File: src/rtl/singleportram_arbiter_if.sv
// Requester-side bundle for the two-port single-port-RAM arbiter.
// The master modport is the requester side; the arbiter takes the slave modport.
interface singleportram_arbiter_if #(
  parameter int WIDTH = 32
);
  logic             req0;
  logic             req1;
  logic             we0;
  logic             we1;
  logic [31:0]      addr0;
  logic [31:0]      addr1;
  logic [WIDTH-1:0] wdata0;
  logic [WIDTH-1:0] wdata1;
  logic             gnt0;
  logic             gnt1;
  logic             rvalid0;
  logic             rvalid1;
  logic [WIDTH-1:0] rdata0;
  logic [WIDTH-1:0] rdata1;
  logic             err0;
  logic             err1;

  modport master (
    output req0, req1, we0, we1, addr0, addr1, wdata0, wdata1,
    input  gnt0, gnt1, rvalid0, rvalid1, rdata0, rdata1, err0, err1
  );

  modport slave (
    input  req0, req1, we0, we1, addr0, addr1, wdata0, wdata1,
    output gnt0, gnt1, rvalid0, rvalid1, rdata0, rdata1, err0, err1
  );
endinterface

File: src/rtl/singleportram_arbiter.sv
// Round-robin arbiter with bounded bursts sharing one single-port RAM between two
// requesters; out-of-range accesses are blocked and answered with an error pulse.
module singleportram_arbiter #(
  parameter int WIDTH = 32,
  parameter int DEPTH = 10,
  parameter int WORDS = 1024,
  parameter int BURST = 4
) (
  input  logic                  clk,
  input  logic                  reset,
  singleportram_arbiter_if.slave bus,
  output logic [31:0]           ram_address,
  output logic [WIDTH-1:0]      ram_din,
  output logic                  ram_we,
  output logic                  ram_oe,
  input  logic [WIDTH-1:0]      ram_dout
);

  localparam int CW = (BURST < 1) ? 1 : $clog2(BURST + 1);
  localparam logic [CW-1:0] BURST_C = CW'(BURST);
  // Never address beyond what the RAM's address bits can reach.
  localparam logic [32:0] SPAN  = 33'(1) << DEPTH;
  localparam logic [32:0] LIMIT = (33'(WORDS) < SPAN) ? 33'(WORDS) : SPAN;

  typedef enum logic [1:0] {IDLE, OWN0, OWN1} state_t;

  state_t        state_q, state_d;
  logic [CW-1:0] cnt_q, cnt_d;
  logic          lp_q, lp_d;
  logic          rvalid0_q, rvalid1_q;
  logic          err0_q, err1_q;
  logic          zero_q;

  logic          gnt_any;
  logic          w;
  logic          owned;
  logic          owner;
  logic          req_own;
  logic          req_oth;
  logic          we_w;
  logic [31:0]   addr_w;
  logic          in_range;

  assign owned   = (state_q != IDLE);
  assign owner   = (state_q == OWN1);
  assign req_own = owner ? bus.req1 : bus.req0;
  assign req_oth = owner ? bus.req0 : bus.req1;
  assign gnt_any = reset & (bus.req0 | bus.req1);

  always_comb begin
    w       = 1'b0;
    state_d = IDLE;
    cnt_d   = '0;
    lp_d    = lp_q;
    if (owned) begin
      if (req_own && (cnt_q < BURST_C)) w = owner;
      else if (req_oth)                 w = ~owner;
      else                              w = owner;
    end else if (bus.req0 && bus.req1) begin
      w = ~lp_q;
    end else begin
      w = bus.req1;
    end
    if (gnt_any) begin
      state_d = w ? OWN1 : OWN0;
      lp_d    = w;
      cnt_d   = (owned && (w == owner) && (cnt_q < BURST_C)) ? cnt_q + CW'(1) : CW'(1);
    end
  end

  assign we_w     = w ? bus.we1 : bus.we0;
  assign addr_w   = w ? bus.addr1 : bus.addr0;
  assign in_range = ({1'b0, addr_w} < LIMIT);

  assign bus.gnt0  = gnt_any & ~w;
  assign bus.gnt1  = gnt_any & w;
  assign ram_address = gnt_any ? addr_w : '0;
  assign ram_din     = gnt_any ? (w ? bus.wdata1 : bus.wdata0) : '0;
  assign ram_we      = gnt_any & we_w & in_range;
  assign ram_oe      = gnt_any & ~we_w & in_range;

  always_ff @(posedge clk) begin
    if (!reset) begin
      state_q   <= IDLE;
      cnt_q     <= '0;
      lp_q      <= 1'b1;
      rvalid0_q <= 1'b0;
      rvalid1_q <= 1'b0;
      err0_q    <= 1'b0;
      err1_q    <= 1'b0;
      zero_q    <= 1'b0;
    end else begin
      state_q   <= state_d;
      cnt_q     <= cnt_d;
      lp_q      <= lp_d;
      rvalid0_q <= bus.gnt0 & ~we_w;
      rvalid1_q <= bus.gnt1 & ~we_w;
      err0_q    <= bus.gnt0 & ~in_range;
      err1_q    <= bus.gnt1 & ~in_range;
      zero_q    <= ~in_range;
    end
  end

  // Responses still in flight when reset is asserted are suppressed at the outputs.
  assign bus.rvalid0 = reset & rvalid0_q;
  assign bus.rvalid1 = reset & rvalid1_q;
  assign bus.err0    = reset & err0_q;
  assign bus.err1    = reset & err1_q;
  assign bus.rdata0  = (reset & rvalid0_q & ~zero_q) ? ram_dout : '0;
  assign bus.rdata1  = (reset & rvalid1_q & ~zero_q) ? ram_dout : '0;

endmodule
File: src/flat_wrapper.sv
// flat-port wrapper written by rule: the top's interface ports become plain ports
module singleportram_arbiter_flat 
#(
  parameter int WIDTH = 32,
  parameter int DEPTH = 10,
  parameter int WORDS = 1024,
  parameter int BURST = 4
)
  (clk, reset, ram_address, ram_din, ram_we, ram_oe, ram_dout, bus_req0, bus_req1, bus_we0, bus_we1, bus_addr0, bus_addr1, bus_wdata0, bus_wdata1, bus_gnt0, bus_gnt1, bus_rvalid0, bus_rvalid1, bus_rdata0, bus_rdata1, bus_err0, bus_err1);
  singleportram_arbiter_if #(.WIDTH(WIDTH)) bus_i ();
  input  logic clk;
  input  logic reset;
  output logic [31:0] ram_address;
  output logic [WIDTH-1:0] ram_din;
  output logic ram_we;
  output logic ram_oe;
  input  logic [WIDTH-1:0] ram_dout;
  input wire logic [$bits(bus_i.req0)-1:0] bus_req0;
  input wire logic [$bits(bus_i.req1)-1:0] bus_req1;
  input wire logic [$bits(bus_i.we0)-1:0] bus_we0;
  input wire logic [$bits(bus_i.we1)-1:0] bus_we1;
  input wire logic [$bits(bus_i.addr0)-1:0] bus_addr0;
  input wire logic [$bits(bus_i.addr1)-1:0] bus_addr1;
  input wire logic [$bits(bus_i.wdata0)-1:0] bus_wdata0;
  input wire logic [$bits(bus_i.wdata1)-1:0] bus_wdata1;
  output wire logic [$bits(bus_i.gnt0)-1:0] bus_gnt0;
  output wire logic [$bits(bus_i.gnt1)-1:0] bus_gnt1;
  output wire logic [$bits(bus_i.rvalid0)-1:0] bus_rvalid0;
  output wire logic [$bits(bus_i.rvalid1)-1:0] bus_rvalid1;
  output wire logic [$bits(bus_i.rdata0)-1:0] bus_rdata0;
  output wire logic [$bits(bus_i.rdata1)-1:0] bus_rdata1;
  output wire logic [$bits(bus_i.err0)-1:0] bus_err0;
  output wire logic [$bits(bus_i.err1)-1:0] bus_err1;
  assign bus_i.req0 = bus_req0;
  assign bus_i.req1 = bus_req1;
  assign bus_i.we0 = bus_we0;
  assign bus_i.we1 = bus_we1;
  assign bus_i.addr0 = bus_addr0;
  assign bus_i.addr1 = bus_addr1;
  assign bus_i.wdata0 = bus_wdata0;
  assign bus_i.wdata1 = bus_wdata1;
  assign bus_gnt0 = bus_i.gnt0;
  assign bus_gnt1 = bus_i.gnt1;
  assign bus_rvalid0 = bus_i.rvalid0;
  assign bus_rvalid1 = bus_i.rvalid1;
  assign bus_rdata0 = bus_i.rdata0;
  assign bus_rdata1 = bus_i.rdata1;
  assign bus_err0 = bus_i.err0;
  assign bus_err1 = bus_i.err1;
  singleportram_arbiter #(.WIDTH(WIDTH), .DEPTH(DEPTH), .WORDS(WORDS), .BURST(BURST)) u_core (.clk(clk), .reset(reset), .bus(bus_i), .ram_address(ram_address), .ram_din(ram_din), .ram_we(ram_we), .ram_oe(ram_oe), .ram_dout(ram_dout));
endmodule
File: config.mk
export PLATFORM = ihp-sg13g2
export DESIGN_NAME = singleportram_arbiter_flat
export DESIGN_NICKNAME = d
export VERILOG_FILES = /design/src/rtl/singleportram_arbiter_if.sv /design/src/rtl/singleportram_arbiter.sv /design/src/flat_wrapper.sv
export SDC_FILE = /design/constraint.sdc
export NUM_CORES = 1
export LEC_CHECK = 0
export BUFFER_PORTS_ARGS = -buffer_cell sg13g2_buf_2
export CAP_MARGIN = 0
export CORE_MARGIN = 20
export CORE_UTILIZATION = 34
export DETAILED_ROUTE_END_ITERATION = 7
export PLACE_DENSITY_LB_ADDON = 0.15
export SYNTH_ARGS = -nofsm -noshare
export SYNTH_HDL_FRONTEND = slang
export SYNTH_SLANG_ARGS = --single-unit
File: constraint.sdc
create_clock -name clk -period 1.2 [get_ports clk]
set_clock_uncertainty 0.15 [all_clocks]
set_input_delay 0.18 -clock clk [delete_from_list [all_inputs] [get_ports clk]]
set_output_delay 0.18 -clock clk [all_outputs]
set_load 0.01 [all_outputs]
==> flow_summary_export.csv, run 1 <==
group,metric,value,unit
outcome,status,"finished with violations",
outcome,violations,"setup timing",
critical_path,cp.arrival,1.33,ns
critical_path,crit_fanout,7,
clocking,cts_htree_levels,1,
cells_and_area,finalNetCount,994,
power_and_ir_drop,power.density,199,nW/um2
critical_path,crit_slowest_cell,"sg13g2_dfrbpq_2",
clocking,cts_root_buf,"sg13g2_buf_4",
critical_path,cpPeakStageDelay,0.20,ns
global_route,top_usage_layer,"Metal2",
yosys,synth_compound_area_share,31.0,%
sta,fin_ws,-0.458,ns
drt,detailedRoute.firstPassIterationCount,4,
yosys,ys_seq_area_share,12.9,%
critical_path,critPathTopFamily,"buffers and inverters",
yosys,synth.top_cell.area_share,15.2,%
sta,timing_worst_slew_pin_value,0.186,ns
global_route,grt.overflow.total,0,
cells_and_area,register_area,544,um2
placed_design,finalWeightedCongestion,0.628,
clocking,cts_buffers,3,
yosys,synth.most_common_cell,"sg13g2_o21ai_1",
placed_design,detailedPlacementHpwl,19.2,mm
yosys,post_synth_num_cell_types,29,
yosys,ys_ff_latch,11,
clocking,worstSkewPairLatency,0.18,ns
sta,setup_viol,140,
sta,post-route-min-period,1.66,ns
floorplanning,die_w,151,um
worst_hold_path,min_path_type,"primary input to flip-flop",
cells_and_area,combined_area_of_the_multi_input_logic_cells,3170,um2
cells_and_area,nFillCells,548,
drt,num_vias,4616,
power_and_ir_drop,power_leakage,258,nW
cells_and_area,syn2layout_area_growth,121,%
floorplanning,core_area,11700,um2
floorplanning,io-pin-count,302,
sta,final.hold.worst_slack,0.103,ns
sta,max_fclk,603,MHz
yosys,synthesized_area_fraction_occupied_by_xor_and_xnor_cells,0.695,%
critical_path,worst-endpoint-required,0.87,ns
floorplanning,die_h,151,um
sta,drv_slew,0,
placed_design,place.detailed.instances,793,
yosys,ys.warnings.count,1,
clocking,clock_tree_from_tritoncts,"built",
yosys,synth_cells,387,
critical_path,timing_worst_setup_path_type,"flip-flop to primary output",
clocking,path_clk_slew,0.05,ns
yosys,synth_mux_area_share,0,%
sta,tightest_slew_margin_relative_to_the_limit,92.6,%
yosys,post_synth_and_or_nand_nor_area_fraction,40.6,%
yosys,top_post_synthesis_cells_by_count,"70 x sg13g2_o21ai_1, 69 x sg13g2_and2_1, 68 x sg13g2_a21oi_1",
yosys,postSynthAreaPerCell,10.8,um2
yosys,synth.area.top_cells,"sg13g2_o21ai_1 15%, sg13g2_and2_1 15%, sg13g2_a21oi_1 15%",
clocking,clock_sinks,11,
critical_path,crit_path_end_kind,"primary output",
power_and_ir_drop,design_power_total,1.84,mW
drt,drc,0,
global_route,global_route_metal3_utilization,18.8,%
drt,ant_nets,0,
critical_path,critical_path.n_buffers_inverters,4,
global_route,track_usage,12.9,%
placed_design,dpl_worst_slack,-0.366,ns
sta,drv_fanout,0,
drt,vias_per_cell,5.58,
drt,finalWirelength,23.3,mm
sta,final_min_period_over_clock_period,138,%
yosys,dominant_combinational_cell_family_by_area_after_synthesis,"simple AND/OR/NAND/NOR gates",
floorplanning,tap-cell-count,0,
floorplanning,floorplan.initialDensity,35.8,%
sta,finalSetupTns,-34.81,ns
yosys,synth.cell_area,4180,um2
drt,wl_per_cell,28.1,um
global_route,grt_pass1_wl,32.5,mm
critical_path,worst_setup_path_start_kind,"flip-flop",
clocking,cts_buffer_depth,2,
critical_path,crit_path_cell_trace,"nand2b_1 -> nand3_1 -> a21oi_2 -> buf_2 -> buf_8 -> buf_16 -> o21ai_1 -> a21oi_2 -> buf_2",
global_route,grt_use_metal4,0.822,%
floorplanning,die_area,22800,um2
yosys,synthDominantAreaCellType,"sg13g2_o21ai_1",
cells_and_area,post_route_cells_drive_above_1_share,52.7,%
job,drv_cap,0,
yosys,ys.flop_type,"sg13g2_dfrbpq_1",
cells_and_area,post-route-util,79.2,%
global_route,grtUsagemetal2,33.8,%
global_route,pin_count_of_the_biggest_net_entering_global_routing,9,
power_and_ir_drop,vdd.ir_drop.worst,1.78,mV
sta,finalHoldViolCount,0,
cells_and_area,antennaDiodeCount,0,
sta,grt_setup_unrepaired,"true",
global_route,number_of_global_route_vias_before_repair,4391,
cells_and_area,final_cell_area,9250,um2
cells_and_area,post_layout_nonfiller_instances,827,
placed_design,place_area,8230,um2
placed_design,placement.io_buffers,301,
floorplanning,floorplan.rows,28,
global_route,antenna_violations_before_repair,0,
drt,drt-initial-drc-count,240,
-- worst register-to-register path: stages, from the launching register on --
cell and delay (ns):
sg13g2_dfrbpq_2 0.20, sg13g2_nand2b_1 0.09, sg13g2_nand3_1 0.15, sg13g2_a21oi_2 0.14
sg13g2_buf_2 0.15, sg13g2_buf_8 0.09, sg13g2_buf_1 0.09, sg13g2_nor3_1 0.06
sg13g2_o21ai_1 0.10
-- final timing paths --
check / cells past startpoint / to / slack (ns) / start
setup / recovery: 9 / ram_address[26] / -0.46 / u_core.state_q[1]
hold / removal: 3 / u_core.zero_q / 0.10 / reset
setup reg to reg: 8 / u_core.lp_q / -0.14 / u_core.state_q[1]
hold reg to reg: 1 / u_core.cnt_q[0] / 0.17 / u_core.cnt_q[0]
-- metal layers --
metal / routed length, um / part of all wire [%]
Metal2: 12400 / 53
Metal3: 9730 / 42
Metal4: 1130 / 4.9
Metal5: 0 / 0
-- cell usage in the layout (no fill, tap or decap), drive strengths merged --
| cell | instances |
|---|---|
| nor4 | 10 |
| a221oi | 1 |
| nand2 | 5 |
| and2 | 69 |
| a21o | 1 |
| or4 | 1 |
| nor2 | 11 |
| xor2 | 1 |
| xnor2 | 1 |
| inv | 6 |
| nand2b | 3 |
| dlygate4sd3 | 2 |
| nand3 | 66 |
| tiehi | 11 |
| dfrbpq | 11 |
| buf | 473 |
| and3 | 1 |
| a21oi | 69 |
| o21ai | 70 |
| nor3 | 8 |
| nor2b | 3 |
| nand4 | 4 |
-- state kept, by name, summed over array words and instances, names as in the netlist --
register / count
u_core.rvalid1_q: 1
u_core.cnt_q: 3
u_core.rvalid0_q: 1
u_core.lp_q: 1
u_core.err0_q: 1
u_core.state_q: 2
u_core.zero_q: 1
u_core.err1_q: 1
-- area by class of cell --
class	instances	area share, %
repair buffers	472	58.1
clock buffers	3	0.471
inverters	5	0.314
flip-flops and latches	11	5.88
multi-input cells	324	34.3
clock inverters	1	0.0588
tie cells	11	0.863
-- cells by family (layout without fill, tap and decap cells) --
family	after synthesis	after routing
AND/OR/NAND/NOR	181	181
AO/OA/AOI/OAI	141	141
buffers and inverters	51	481
flip-flops	11	11
XOR/XNOR	2	2
other	1	11
-- what timing repair did --
item | CTS | global route
setup buffers | 23 | 12
gates resized for setup | 54 | 30
pin swaps | 116 | 39
endpoints found under the setup margin | 140 | 141
hold buffers | 1 | 1
endpoints found under the hold margin | 1 | 1
-- power breakdown --
group	total (mW)	switching, mW	internal (mW)
combinational	1.13	0.503	0.625
clock	0.187	0.0926	0.0947
sequential	0.525	0.00861	0.516
total	1.84	0.604	1.24
(Power assumes the default switching activity.)
==> run 2: changes to the inputs <==
Settings changed: REMOVE_ABC_BUFFERS from default to 1.
==> run 2 against run 1 <==
  * The run still ends with setup timing unresolved
  * Clock power fell by 4%
  * Critical path depth is 1 lower
  * Worst hold slack worse by 0.093 ns
==> flow_summary_export.csv, run 2 (same netlist as run 1, synthesis figures left out) <==
group,metric,value,unit
outcome,status,"finished with violations",
outcome,violations,"setup timing",
placed_design,detailedPlacementHpwl,19.5,mm
power_and_ir_drop,cellInternalPower,1.26,mW
critical_path,worst_setup_path_start_kind,"flip-flop",
drt,metal2Wirelength,11.5,mm
global_route,number_of_global_route_vias_before_repair,4405,
drt,num_vias,4527,
floorplanning,tap-cell-count,0,
placed_design,finalWeightedCongestion,0.646,
floorplanning,floorplan.rows,28,
job,drv_cap,0,
global_route,pin_count_of_the_biggest_net_entering_global_routing,9,
cells_and_area,reg_top3,"u_core.cnt_q x3, u_core.state_q x2",
worst_hold_path,min_path_type,"primary input to flip-flop",
critical_path,crit_path_end_kind,"primary output",
sta,drv_slew,0,
sta,finalSetupTns,-28.25,ns
critical_path,critPathTopFamily,"buffers and inverters",
global_route,antenna_violations_before_repair,0,
floorplanning,die_h,151,um
placed_design,dpl_worst_slack,-0.340,ns
power_and_ir_drop,netSwitchingPower,0.589,mW
sta,grt_setup_unrepaired,"true",
critical_path,worst-endpoint-required,0.87,ns
drt,vias_per_cell,5.46,
clocking,cts_htree_levels,1,
cells_and_area,most-common-layout-cells,"320 x sg13g2_buf_2, 81 x sg13g2_buf_1, 70 x sg13g2_o21ai_1",
sta,finalHoldViolCount,0,
power_and_ir_drop,clockPowerShare,9.7,%
clocking,path_clk_slew,0.04,ns
power_and_ir_drop,switching_share,31.9,%
cells_and_area,finalNetCount,996,
placed_design,placement.io_buffers,301,
global_route,grt_pass1_wl,32.8,mm
cells_and_area,final_cell_area,9270,um2
sta,post-route-min-period,1.59,ns
drt,ant_nets,0,
drt,route.metal3.wl,11.2,mm
critical_path,crit_path_cell_trace,"nand2b_1 -> nand3_1 -> a21o_2 -> buf_8 -> buf_8 -> nand3_1 -> a21oi_2 -> buf_2",
cells_and_area,post_route_cells_drive_above_1_share,50.5,%
sta,timing_worst_slew_pin_value,0.219,ns
critical_path,crit_slowest_cell,"sg13g2_dfrbpq_2",
sta,setup_viol,140,
power_and_ir_drop,power.density,199,nW/um2
floorplanning,floorplan.initialDensity,35.8,%
drt,finalWirelength,23.8,mm
placed_design,place_area,7970,um2
placed_design,place.detailed.instances,809,
cells_and_area,syn2layout_area_growth,122,%
critical_path,timing_worst_setup_path_type,"flip-flop to primary output",
cells_and_area,antennaDiodeCount,0,
sta,fin_ws,-0.390,ns
drt,detailedRoute.firstPassIterationCount,5,
floorplanning,die_w,151,um
cells_and_area,layout_commonest_cell,"sg13g2_buf_2",
clocking,cts_root_buf,"sg13g2_buf_4",
drt,wl_per_cell,28.7,um
drt,drc,0,
critical_path,cpPeakStageDelay,0.20,ns
sta,max_fclk,629,MHz
drt,drt-initial-drc-count,338,
clocking,clock_tree_from_tritoncts,"built",
sta,final_min_period_over_clock_period,133,%
power_and_ir_drop,vdd.ir_drop.worst,4.62,mV
floorplanning,die_area,22800,um2
drt,top_layer,"Metal5",
power_and_ir_drop,power_leakage,257,nW
cells_and_area,nFillCells,553,
clocking,cts_buffer_depth,2,
global_route,grt.overflow.total,0,
clocking,clock_sinks,11,
sta,tightest_slew_margin_relative_to_the_limit,91.3,%
power_and_ir_drop,sequentialPowerShare,28.3,%
clocking,cts_buffers,3,
cells_and_area,largest_register,"u_core.cnt_q",
power_and_ir_drop,comb_power_share,62.0,%
cells_and_area,post-route-util,79.3,%
floorplanning,io-pin-count,302,
global_route,track_usage,13.1,%
cells_and_area,largest_register_ff_count,3,
cells_and_area,post_layout_nonfiller_instances,829,
critical_path,crit_fanout,6,
floorplanning,core_area,11700,um2
critical_path,critical_path.n_buffers_inverters,3,
clocking,worstSkewPairLatency,0.17,ns
drt,metal4_length,1.02,mm
critical_path,cp.arrival,1.26,ns
sta,drv_fanout,0,
run 2: path summary, 6_finish.rpt:
check / end / startpoint / slack [ns] / depth (start not counted)
hold / removal: u_core.rvalid0_q / bus_we0 / 0.01 / 2
hold reg to reg: u_core.cnt_q[0] / u_core.cnt_q[0] / 0.16 / 1
setup reg to reg: u_core.err1_q / u_core.cnt_q[2] / -0.09 / 9
setup / recovery: ram_din[14] / u_core.cnt_q[2] / -0.39 / 8
run 2: timing repair:
action | in CTS | in global routing
setup endpoints to repair | 137 | 140
endpoints found under the hold margin | 1 | 0
setup buffers | 11 | 4
pin swaps | 138 | 39
gates resized for setup | 87 | 26
hold buffers | 1 | 0
run 2: worst register-to-register path, stage by stage (launching register included):
cell and delay (ns):
sg13g2_dfrbpq_2 0.20, sg13g2_nand2b_1 0.08, sg13g2_nand3_1 0.12, sg13g2_a21oi_2 0.13, sg13g2_buf_2 0.11, sg13g2_buf_8 0.09
sg13g2_buf_2 0.08, sg13g2_nor2_2 0.04, sg13g2_buf_1 0.07, sg13g2_nor3_2 0.08
run 2: power groups by stage:
stage / sequential [mW] / combinational [mW] / clock [mW]
floorplan: 0.526 / 0.334 / 0
global placement: 0.526 / 0.887 / 0
detailed placement: 0.527 / 0.908 / 0
CTS: 0.522 / 1.06 / 0.178
global route: 0.523 / 1.22 / 0.201
finish: 0.522 / 1.15 / 0.179
run 2: through the flow:
step | total power [mW] | hold WS (ns)
floorplan | 0.860 | 0.0887
global placement | 1.41 | 0.137
detailed placement | 1.43 | 0.153
CTS | 1.76 | 0.0111
global route | 1.94 | 0.0000210
finish | 1.85 | 0.00991
run 2: cell type report:
| cell class | instances | area (um2) | share of cell area [%] |
|---|---|---|---|
| Clock buffer | 3 | 43.5 | 0.470 |
| Clock inverter | 1 | 5.44 | 0.0587 |
| Inverter | 5 | 29.0 | 0.313 |
| Multi-Input combinational cell | 324 | 3090 | 33.3 |
| Sequential cell | 11 | 543 | 5.85 |
| Tie cell | 11 | 79.8 | 0.861 |
| Timing Repair Buffer | 474 | 5480 | 59.2 |
run 2: per-layer routing:
metal | vias to the layer above | global-route usage [%]
Metal1 | 2258 | -
Metal2 | 2051 | 31.7
Metal3 | 214 | 21.7
Metal4 | 4 | 0.103
Metal5 | - | 0
